**config.mk**
```make
export PLATFORM = ihp-sg13g2
export DESIGN_NAME = swicth_conf_decoder_24
export DESIGN_NICKNAME = d
export VERILOG_FILES = /design/src/rtl/swicth_conf_decoder_24.sv
export SDC_FILE = /design/constraint.sdc
export NUM_CORES = 1
export LEC_CHECK = 0
export ABC_AREA = 1
export BUFFER_PORTS_ARGS = -buffer_cell sg13g2_buf_2
export CAP_MARGIN = 20
export CORE_ASPECT_RATIO = 1.1
export CORE_MARGIN = 20
export CORE_UTILIZATION = 33
export DETAILED_ROUTE_END_ITERATION = 12
export GPL_TIMING_DRIVEN = 0
export PLACE_DENSITY = 0.58
export REMOVE_ABC_BUFFERS = 1
export SYNTH_ARGS = -nofsm -noshare
export SYNTH_HDL_FRONTEND = slang
export SYNTH_SLANG_ARGS = --single-unit
```
**constraint.sdc**
```tcl
create_clock -name clk -period 1.3 [get_ports clk]
set_clock_uncertainty 0.2 [all_clocks]
set_input_delay 0.065 -clock clk [delete_from_list [all_inputs] [get_ports clk]]
set_output_delay 0.065 -clock clk [all_outputs]
set_load 0.005 [all_outputs]
```
**src/rtl/swicth_conf_decoder_24.sv**
```systemverilog
// Configuration packet decoder for one switch.
// It snoops the shared 64-bit configuration bus and accepts beats addressed to
// this switch or to broadcast (id 12'hFFF). It produces registered write strobes
// for pc_max, pc_loop and the conf memory.
//
// state | meaning
// ------+---------------------------------------------------------------
// IDLE  | decode matched command beats (SET_MAX, SET_LOOP, WRITE, BURST)
// BURST | accept DATA beats (any id) until remaining hits 0 or an abort
module swicth_conf_decoder_24 #(
  parameter int SWICTH_NUMBER = 0,
  parameter int PC_WIDTH      = 1,
  parameter int CONF_WIDTH    = 24
) (
  input  logic                  clk,
  input  logic                  rst,
  input  logic [63:0]           conf_bus_in,
  output logic [PC_WIDTH-1:0]   pc_max,
  output logic                  pc_max_we,
  output logic [PC_WIDTH-1:0]   pc_loop,
  output logic                  pc_loop_we,
  output logic                  net_mem_we,
  output logic [PC_WIDTH-1:0]   net_mem_waddr,
  output logic [CONF_WIDTH-1:0] net_mem_data,
  output logic [2:0]            thread_id,
  output logic                  burst_active,
  output logic                  conf_done
);

  typedef enum logic {
    IDLE  = 1'b0,
    BURST = 1'b1
  } state_t;

  localparam logic [11:0] SWITCH_ID    = 12'(SWICTH_NUMBER);
  localparam logic [11:0] BROADCAST_ID = 12'hFFF;

  localparam logic [2:0] OP_SET_MAX  = 3'd1;
  localparam logic [2:0] OP_SET_LOOP = 3'd2;
  localparam logic [2:0] OP_WRITE    = 3'd3;
  localparam logic [2:0] OP_BURST    = 3'd4;
  localparam logic [2:0] OP_DATA     = 3'd5;

  state_t              state;
  logic [PC_WIDTH-1:0] next_addr;
  logic [15:0]         remaining;

  logic                  beat_valid;
  logic [2:0]            beat_op;
  logic [11:0]           beat_id;
  logic [2:0]            beat_thread;
  logic [PC_WIDTH-1:0]   beat_addr;
  logic [15:0]           beat_count;
  logic [CONF_WIDTH-1:0] beat_data;
  logic                  id_match;
  logic                  is_cmd;
  logic                  cmd_take;
  logic                  data_take;
  logic                  unused_bits;

  assign beat_valid  = conf_bus_in[63];
  assign beat_op     = conf_bus_in[62:60];
  assign beat_id     = conf_bus_in[59:48];
  assign beat_thread = conf_bus_in[47:45];
  assign beat_addr   = conf_bus_in[PC_WIDTH+31:32];
  assign beat_count  = conf_bus_in[31:16];
  assign beat_data   = conf_bus_in[CONF_WIDTH-1:0];
  assign unused_bits = ^conf_bus_in[44:PC_WIDTH+32];

  assign id_match = beat_valid && ((beat_id == SWITCH_ID) || (beat_id == BROADCAST_ID));
  assign is_cmd   = (beat_op >= OP_SET_MAX) && (beat_op <= OP_BURST);

  // DATA beats in BURST ignore the id field. Matched commands in BURST abort it
  // and are then decoded as IDLE commands in the same cycle.
  assign data_take = (state == BURST) && beat_valid && (beat_op == OP_DATA);
  assign cmd_take  = id_match && ((state == IDLE) || is_cmd);

  assign burst_active = (state == BURST);

  // Decode FSM with registered strobes and held value outputs.
  always_ff @(posedge clk) begin
    if (rst) begin
      state         <= IDLE;
      next_addr     <= '0;
      remaining     <= '0;
      pc_max        <= '0;
      pc_max_we     <= 1'b0;
      pc_loop       <= '0;
      pc_loop_we    <= 1'b0;
      net_mem_we    <= 1'b0;
      net_mem_waddr <= '0;
      net_mem_data  <= '0;
      thread_id     <= '0;
      conf_done     <= 1'b0;
    end else begin
      pc_max_we  <= 1'b0;
      pc_loop_we <= 1'b0;
      net_mem_we <= 1'b0;
      conf_done  <= 1'b0;

      if (data_take) begin
        net_mem_we    <= 1'b1;
        net_mem_waddr <= next_addr;
        net_mem_data  <= beat_data;
        next_addr     <= next_addr + 1'b1;
        remaining     <= remaining - 16'd1;
        if (remaining == 16'd1) begin
          conf_done <= 1'b1;
          state     <= IDLE;
        end
      end else if (cmd_take) begin
        if (state == BURST) begin
          state     <= IDLE;
          remaining <= '0;
        end
        case (beat_op)
          OP_SET_MAX: begin
            pc_max    <= beat_data[PC_WIDTH-1:0];
            pc_max_we <= 1'b1;
            thread_id <= beat_thread;
          end
          OP_SET_LOOP: begin
            pc_loop    <= beat_data[PC_WIDTH-1:0];
            pc_loop_we <= 1'b1;
            thread_id  <= beat_thread;
          end
          OP_WRITE: begin
            net_mem_we    <= 1'b1;
            net_mem_waddr <= beat_addr;
            net_mem_data  <= beat_data;
            thread_id     <= beat_thread;
            conf_done     <= 1'b1;
          end
          OP_BURST: begin
            thread_id <= beat_thread;
            next_addr <= beat_addr;
            remaining <= beat_count;
            state     <= (beat_count != 16'd0) ? BURST : IDLE;
          end
          default: ;
        endcase
      end
    end
  end

endmodule

```
**ihp-sg13g2_excerpts/config.mk**
```make
# Excerpt of ihp-sg13g2/config.mk
# The design's config.mk overrides what is set with ?=.
export DONT_USE_CELLS += \
sg13g2_lgcp_1 \
sg13g2_sighold \
sg13g2_slgcp_1 \
sg13g2_dfrbp_2
export CORE_MARGIN ?= 17.5
export PLACE_DENSITY ?= 0.65
export MIN_ROUTING_LAYER    ?= Metal2
export MAX_ROUTING_LAYER    ?= Metal5
```
**ihp-sg13g2_excerpts/tech.lef**
```lef
# Excerpt of ihp-sg13g2/lef/sg13g2_tech.lef
LAYER Metal1
  TYPE ROUTING ;
  DIRECTION HORIZONTAL ;
  PITCH 0.42 ;
  WIDTH 0.16 ;
END Metal1
LAYER Metal2
  TYPE ROUTING ;
  DIRECTION VERTICAL ;
  PITCH 0.48 ;
  WIDTH 0.20 ;
END Metal2
LAYER Metal3
  TYPE ROUTING ;
  DIRECTION HORIZONTAL ;
  PITCH 0.42 ;
  WIDTH 0.20 ;
END Metal3
LAYER Metal4
  TYPE ROUTING ;
  DIRECTION VERTICAL ;
  PITCH 0.48 ;
  WIDTH 0.20 ;
END Metal4
LAYER Metal5
  TYPE ROUTING ;
  DIRECTION HORIZONTAL ;
  PITCH 0.42 ;
  WIDTH 0.20 ;
END Metal5
# Excerpt of ihp-sg13g2/lef/sg13g2_stdcell.lef
SITE CoreSite
  CLASS CORE ;
  SIZE 0.48 BY 3.78 ;
END CoreSite
```
**ihp-sg13g2_excerpts/setRC.tcl**
```tcl
# Excerpt of ihp-sg13g2/setRC.tcl
# Resistance in kohm and capacitance in pF, per um of wire. Final timing uses extracted values instead.
set_layer_rc -layer Metal2 -resistance 2.53519E-03 -capacitance 1.69121E-04
set_layer_rc -layer Metal3 -resistance 1.54329E-03 -capacitance 1.82832E-04
set_layer_rc -layer Metal4 -resistance 6.31424E-04 -capacitance 1.66454E-04
set_layer_rc -layer Metal5 -resistance 6.84051E-04 -capacitance 8.57431E-05
set_wire_rc -signal -resistance 2.07259E-03 -capacitance 1.73072E-04
set_wire_rc -clock -resistance 2.48603E-03 -capacitance 1.44812E-04
```
**ihp-sg13g2_excerpts/cells.lib**
```liberty
/* Parts of the Liberty data used for synthesis and timing (excerpt, values as in the source).
   Cells: for some kinds of gate, the type with the most instances after synthesis. Some cells of
   the worst setup path after layout are included. Delay tables are given for some arcs of that
   path, cut to the rows and columns near its slews and loads. Where several tables fit an arc's
   edges, the slowest sets its delay; tables that set no delay on this path are left out. The other
   tables are samples, cut to their first index points. Other cells, attributes and tables are
   omitted. */
/* ihp-sg13g2/lib/sg13g2_stdcell_typ_1p20V_25C.lib */
library (sg13g2_stdcell_typ_1p20V_25C) {
  delay_model : table_lookup;
  capacitive_load_unit (1,pf);
  leakage_power_unit : "1pW";
  time_unit : "1ns";
  voltage_unit : "1V";
  nom_temperature : 25;
  nom_voltage : 1.2;
  operating_conditions (sg13g2_stdcell_typ_1p20V_25C) {
    process : 1;
    temperature : 25;
    voltage : 1.2;
  }
  power_lut_template (POWER_7x7ds1) {
    variable_1 : input_transition_time;
    variable_2 : total_output_net_capacitance;
  }
  lu_table_template (TIMING_DELAY_7x7ds1) {
    variable_1 : input_net_transition;
    variable_2 : total_output_net_capacitance;
  }
  power_lut_template (passive_POWER_7x1ds1) {
    variable_1 : input_transition_time;
  }
  cell (sg13g2_a21oi_1) {
    area : 9.072;
    cell_leakage_power : 114.477;
    pin (Y) {
      direction : "output";
      function : "!((A1*A2)+B1)";
      timing () {
        related_pin : "B1";
        timing_sense : negative_unate;
        timing_type : combinational;
        when : "(A1 * !A2)";
        cell_rise (TIMING_DELAY_7x7ds1) {
          index_1 ("0.0186, 0.0966");
          index_2 ("0.001, 0.0234, 0.039");
          values ( \
            "0.0442518, 0.177882, 0.26846", \
            "0.0714742, 0.213119, 0.303945" \
          );
        }
      }
    }
    pin (A1) {
      direction : "input";
      capacitance : 0.00301392;
      rise_capacitance : 0.00298592;
      fall_capacitance : 0.00304192;
    }
    pin (A2) {
      direction : "input";
      capacitance : 0.00304949;
      rise_capacitance : 0.00309582;
      fall_capacitance : 0.00300316;
    }
    pin (B1) {
      direction : "input";
      capacitance : 0.00287829;
      rise_capacitance : 0.0029488;
      fall_capacitance : 0.00280779;
    }
  }
  cell (sg13g2_buf_8) {
    area : 23.5872;
    pin (X) {
      direction : "output";
      function : "A";
      timing () {
        related_pin : "A";
        timing_sense : positive_unate;
        timing_type : combinational;
        cell_rise (TIMING_DELAY_7x7ds1) {
          index_1 ("0.0186, 0.0966");
          index_2 ("0.001, 0.1872");
          values ( \
            "0.0558704, 0.128711", \
            "0.0936785, 0.167695" \
          );
        }
      }
    }
    pin (A) {
      direction : "input";
      capacitance : 0.00856578;
      rise_capacitance : 0.00870885;
      fall_capacitance : 0.00842272;
    }
  }
  cell (sg13g2_dfrbpq_1) {
    area : 48.9888;
    cell_leakage_power : 510.516;
    pin (Q) {
      direction : "output";
      function : "IQ";
    }
    pin (CLK) {
      direction : "input";
      capacitance : 0.00276968;
      rise_capacitance : 0.00296935;
      fall_capacitance : 0.00253673;
      internal_power () {
        rise_power (passive_POWER_7x1ds1) {
          index_1 ("0.0186, 0.0966");
          values ( \
            "0.0110468, 0.0106605" \
          );
        }
      }
    }
    pin (D) {
      direction : "input";
      capacitance : 0.00141962;
      rise_capacitance : 0.00140953;
      fall_capacitance : 0.00142972;
    }
    pin (RESET_B) {
      direction : "input";
      capacitance : 0.00508666;
      rise_capacitance : 0.00509659;
      fall_capacitance : 0.00507838;
    }
    ff (IQ,IQN) {
      clear : "RESET_B'";
      clocked_on : "CLK";
      next_state : "D";
    }
  }
  cell (sg13g2_inv_1) {
    area : 5.4432;
    cell_leakage_power : 63.0032;
    pin (Y) {
      direction : "output";
      function : "!(A)";
    }
    pin (A) {
      direction : "input";
      capacitance : 0.00286745;
      rise_capacitance : 0.0029192;
      fall_capacitance : 0.00281571;
    }
  }
  cell (sg13g2_nand2_1) {
    area : 7.2576;
    cell_leakage_power : 81.2456;
    pin (Y) {
      direction : "output";
      function : "!(A*B)";
      internal_power () {
        related_pin : "B";
        rise_power (POWER_7x7ds1) {
          index_1 ("0.0186, 0.0966, 0.174");
          index_2 ("0.001, 0.0234, 0.039");
          values ( \
            "0.00191815, 0.00206323, 0.00203896", \
            "0.00176814, 0.00192937, 0.00193448", \
            "0.00188254, 0.00186873, 0.00190522" \
          );
        }
      }
    }
    pin (A) {
      direction : "input";
      capacitance : 0.00288593;
      rise_capacitance : 0.00292764;
      fall_capacitance : 0.00284422;
    }
    pin (B) {
      direction : "input";
      capacitance : 0.00297812;
      rise_capacitance : 0.00309603;
      fall_capacitance : 0.0028602;
    }
  }
  cell (sg13g2_nand3_1) {
    area : 9.072;
    pin (Y) {
      direction : "output";
      function : "!(A*B*C)";
      timing () {
        related_pin : "A";
        timing_sense : negative_unate;
        timing_type : combinational;
        cell_fall (TIMING_DELAY_7x7ds1) {
          index_1 ("0.0186, 0.0966");
          index_2 ("0.001, 0.0234");
          values ( \
            "0.0439296, 0.180243", \
            "0.0694206, 0.217081" \
          );
        }
      }
    }
    pin (A) {
      direction : "input";
      capacitance : 0.00287977;
      rise_capacitance : 0.00291574;
      fall_capacitance : 0.0028438;
    }
    pin (B) {
      direction : "input";
      capacitance : 0.00300949;
      rise_capacitance : 0.00311491;
      fall_capacitance : 0.00290407;
    }
    pin (C) {
      direction : "input";
      capacitance : 0.00297917;
      rise_capacitance : 0.00310025;
      fall_capacitance : 0.00285809;
    }
  }
  cell (sg13g2_nor2_1) {
    area : 7.2576;
    cell_leakage_power : 82.9235;
    pin (Y) {
      direction : "output";
      function : "!(A+B)";
    }
    pin (A) {
      direction : "input";
      capacitance : 0.00304068;
      rise_capacitance : 0.00301218;
      fall_capacitance : 0.00306918;
    }
    pin (B) {
      direction : "input";
      capacitance : 0.00291906;
      rise_capacitance : 0.00299277;
      fall_capacitance : 0.00284534;
    }
  }
  cell (sg13g2_nor2_2) {
    area : 10.8864;
    pin (Y) {
      direction : "output";
      function : "!(A+B)";
      timing () {
        related_pin : "B";
        timing_sense : negative_unate;
        timing_type : combinational;
        cell_rise (TIMING_DELAY_7x7ds1) {
          index_1 ("0.0186, 0.0966");
          index_2 ("0.001, 0.0234");
          values ( \
            "0.0310609, 0.0993172", \
            "0.0515849, 0.133242" \
          );
        }
      }
    }
    pin (A) {
      direction : "input";
      capacitance : 0.00580332;
      rise_capacitance : 0.0057576;
      fall_capacitance : 0.00584904;
    }
    pin (B) {
      direction : "input";
      capacitance : 0.00560432;
      rise_capacitance : 0.00575112;
      fall_capacitance : 0.00545751;
    }
  }
}
```
**Use of the excerpt's cells after synthesis**

Instances and area:

| cell type | number | total area (µm²) |
|---|---|---|
| nand2_1 | 101 | 733.0 |
| nor2_1 | 90 | 653.2 |
| dfrbpq_1 | 52 | 2547.4 |
| inv_1 | 23 | 125.2 |
| nand3_1 | 18 | 163.3 |
| a21oi_1 | 15 | 136.1 |
| nor2_2 | 10 | 108.9 |
| buf_8 | 2 | 47.2 |
| other types (18) | 108 | 1161.0 |
| total | 419 | 5675.2 |

**Cell delays on the worst setup path of the routed design**

With extracted wires. A load is pins plus wire; the timer also models wire resistance, so a delay can differ from the table's value at that load.

- Path kind: reg-to-reg
- Clock arrival at the launching flip-flop: 0.2339 ns

Arcs:

| cell type | timing arc | edges | input wire delay (ns) | input transition (ns) | output load (pF) | arc delay (ns) | arrival at the output (ns) |
|---|---|---|---|---|---|---|---|
| dfrbpq_2 | CLK -> Q | rise -> rise | 0.0000 | 0.0533 | 0.0133 | 0.2034 | 0.4373 |
| nand3_1 | A -> Y | rise -> fall | 0.0002 | 0.0405 | 0.0085 | 0.0979 | 0.5353 |
| nor2_2 | B -> Y | fall -> rise | 0.0001 | 0.0931 | 0.0162 | 0.1055 | 0.6410 |
| buf_8 | A -> X | rise -> rise | 0.0002 | 0.0914 | 0.0282 | 0.1018 | 0.7430 |
| buf_1 | A -> X | rise -> rise | 0.0002 | 0.0300 | 0.0105 | 0.0825 | 0.8256 |
| buf_8 | A -> X | rise -> rise | 0.0001 | 0.0514 | 0.0267 | 0.0818 | 0.9075 |
| nand4_1 | B -> Y | rise -> fall | 0.0004 | 0.0276 | 0.0094 | 0.1412 | 1.0490 |
| nand2_1 | B -> Y | fall -> rise | 0.0001 | 0.1382 | 0.0102 | 0.0977 | 1.1468 |
| o21ai_1 | A2 -> Y | rise -> fall | 0.0001 | 0.0784 | 0.0050 | 0.0755 | 1.2224 |
| a21oi_1 | B1 -> Y | fall -> rise | 0.0000 | 0.0687 | 0.0038 | 0.0794 | 1.3018 |

- Arrival time: 1.3018 ns
- Data required time: 1.2116 ns
- Slack: -0.0902 ns

==> results.json <==
{
  "synth_top_area_share_pct": 44.9,
  "drc": 0,
  "taps": 0,
  "setup_viol": 40,
  "setup_slack_ns": -0.0902,
  "synth_seq_cells": 52,
  "grt_antenna_before_repair": 0,
  "worstPathCellList": "nand3_1 > nor2_2 > buf_8 > buf_1 > buf_8 > nand4_1 > nand2_1 > o21ai_1 > a21oi_1",
  "die_w_um": 165,
  "num_antenna_cells": 0,
  "initial_core_util_pct": 34.4,
  "critPathLaunch": "burst_active",
  "cts_buffers": 9,
  "worstMarginPinSlew_ns": 0.259,
  "path_clk_slew_ns": 0.05,
  "syn_area_per_cell_um2": 13.5,
  "vias": 3364,
  "endpoint_kind": "register",
  "seqCellArea_um2": 2560,
  "r2r_end": "burst_active",
  "finalNetCount": 742,
  "drive_gt1_share_pct": 32.2,
  "slew_violations": 0,
  "synth-seq-area-share_pct": 44.9,
  "hold_path_class": "in2reg",
  "core_um2": 16500,
  "start_kind": "register",
  "clockBufferDepth": 2,
  "holdWs_ns": 0.0378,
  "critPathRequiredTime_ns": 1.21,
  "p_sw_share_pct": 15.6,
  "rows": 35,
  "viasPerCell": 4.96,
  "critical_path.most_common_cell": "buf_8",
  "num_io_pins": 101,
  "tns_ns": -1.61,
  "powerDensity_nw_per_um2": 347,
  "fanout_violations": 0,
  "grt_overflow": 0,
  "multi_input_area_um2": 2980,
  "post-route-min-period_ns": 1.39,
  "worstPathMaxFanout": 4,
  "crit_slowest_cell": "dfrbpq_2",
  "grt_pass1_vias": 3345,
  "grt_use_total_pct": 6.56,
  "dr_wl_metal3_mm": 5.56,
  "drt_first_pass_iters": 4,
  "crit_buf_inv": 3,
  "hold_violations": 0,
  "seqPwrFrac_pct": 71.1,
  "hpwlAfterDp_mm": 10.7,
  "yosysWarnings": 1,
  "max_freq_mhz": 719,
  "cts_tree": "built",
  "ir_worst_vdd_v": 0.00907,
  "die_y_um": 178,
  "gp_congestion": 0.488,
  "grt_start_max_net_pins": 9,
  "rsz0062_at_grt": "true",
  "reg2reg_depth": 9,
  "leakage_uw": 0.536,
  "synth_cells": 419,
  "holdPathStages": 6,
  "syn_to_final_growth_pct": 53.7,
  "hp-start": "conf_bus_in[62]",
  "synth.distinct_cells": 26,
  "worstPathArrival_ns": 1.30,
  "portBuffers": 88,
  "p_int_uw": 2560,
  "netlist.top_cell.by_area": "dfrbpq_1",
  "max_stage_delay_ns": 0.20,
  "p_clk_share_pct": 20.9,
  "violations": "setup timing",
  "final_core_util_pct": 52.8,
  "die_area_um2": 29300,
  "status": "complete, but fails checks",
  "slew_headroom_pct": 89.7,
  "wire_per_inst_um": 21.6,
  "cts-root-buf": "buf_4",
  "cts_max_level": 3,
  "r2r_start": "burst_active",
  "drt.antenna.violating_nets": 0,
  "critPathKind": "reg2reg",
  "path_depth": 9,
  "p_sw_uw": 473,
  "grt_pass1_wl_mm": 21.6,
  "cpLargestDelayFamily": "simple AND/OR/NAND/NOR gates",
  "r2r_slack_ns": -0.09,
  "cap_violations": 0,
  "top_layer_used": "Metal5",
  "drt_iter0_drc": 136,
  "cts.sinks": 52,
  "wirelength_mm": 14.6,
  "insertion_delay_ns": 0.23,
  "post-place-ws_ns": -0.681,
  "wl_metal2_mm": 8.73,
  "fillCellCount": 1015,
  "fin_crit_sh_pct": 107,
  "netlist_top_cells_area": "dfrbpq_1 (45%), nand2_1 (13%), nor2_1 (12%), nand3b_1 (5.4%), nand3_1 (2.9%)",
  "routed-wl-metal4_um": 317,
  "power_frac_comb_pct": 8.1,
  "whs_endpoint": "remaining[9]",
  "netlist_area_um2": 5680
}
## cells in the mapped netlist, drive strengths merged
library cell	number
nand2	111
nor2	100
dfrbpq	52
inv	27
nand3b	24
nor2b	20
nand3	18
a21oi	16
buf	16
o21ai	7
a22oi	6
nand4	5
nor4	5
nor3	4
xnor2	4
nand2b	2
and3	1
tiehi	1
## power by group through the flow
stage,Combinational (µW),Sequential [µW],Clock [µW]
CTS,230,2150,669
detailed placement,155,2190,0
global placement,146,2190,0
floorplan,61.2,2190,0
finish,244,2150,633
global route,267,2150,722
## placed cells by master, fill, tap and decap left out, types with 2 or more instances in the layout
cell	instances
buf_2	98
nand2_1	80
nor2_1	61
tiehi	52
dfrbpq_1	47
buf_1	46
dlygate4sd3_1	44
nor2_2	39
nand2_2	31
inv_1	26
nand3b_1	24
nand3_1	18
nor2b_1	16
buf_8	16
a21oi_1	15
buf_4	14
o21ai_1	7
a22oi_1	6
nand4_1	5
nor4_1	5
dfrbpq_2	5
nor2b_2	4
xnor2_1	4
inv_2	3
nor3_2	3
nand2b_1	2
buf_16	2
## timing repair
item                       CTS  global route
hold endpoints to repair    52             2
pin swaps                   13            19
setup endpoints to repair   45            45
gates resized for setup     70            55
hold buffers                41             5
setup buffers               40            21
## worst max path at each step
stage,to
2_1_floorplan,net_mem_data[0]
3_3_place_gp,net_mem_data[22]
3_5_place_dp,remaining[9]
4_1_cts,remaining[9]
5_1_grt,remaining[9]
6_report,burst_active
## state kept, by name, summed over array words and instances (netlist names)
signal and count:
net_mem_data 24, remaining 16, thread_id 3, burst_active 1, conf_done 1, net_mem_waddr 1
net_mem_we 1, next_addr 1, pc_loop 1, pc_loop_we 1, pc_max 1, pc_max_we 1
## layout make-up
class                           instances  area share (%)
Inverter                               27            1.96
Clock buffer                            9            1.50
Timing Repair Buffer                  211            28.5
Tie cell                               52            4.33
Sequential cell                        52            29.3
Clock inverter                          4           0.250
Multi-Input combinational cell        323            34.2
## per-layer routing
metal	global-route usage, %	vias to the layer above
Metal5	0	-
Metal4	0.0308	2
Metal3	9.23	63
Metal2	17.9	1454
Metal1	-	1845
## worst reg2reg max path, stage delays in order (launching register included)
cell,delay [ns]
dfrbpq_2,0.20
nand3_1,0.10
nor2_2,0.11
buf_8,0.10
buf_1,0.08
buf_8,0.08
nand4_1,0.14
nand2_1,0.10
o21ai_1,0.08
a21oi_1,0.08
## per-stage QoR
stage / instance area [µm²] / power, µW / instances
detailed placement: 6880 / 2340 / 572
CTS: 8280 / 3050 / 659
global route: 8720 / 3140 / 678
floorplan: 5860 / 2250 / 454
global placement: 6660 / 2330 / 542
finish: 8720 / 3030 / 678
## cells by family after synthesis
logic type	synth area share, %
AO/OA/AOI/OAI	4.92
XOR/XNOR	1.02
buffers and inverters	5.98
flip-flops	44.9
other	0.128
AND/OR/NAND/NOR	43.1
(Power assumes the default switching activity.)
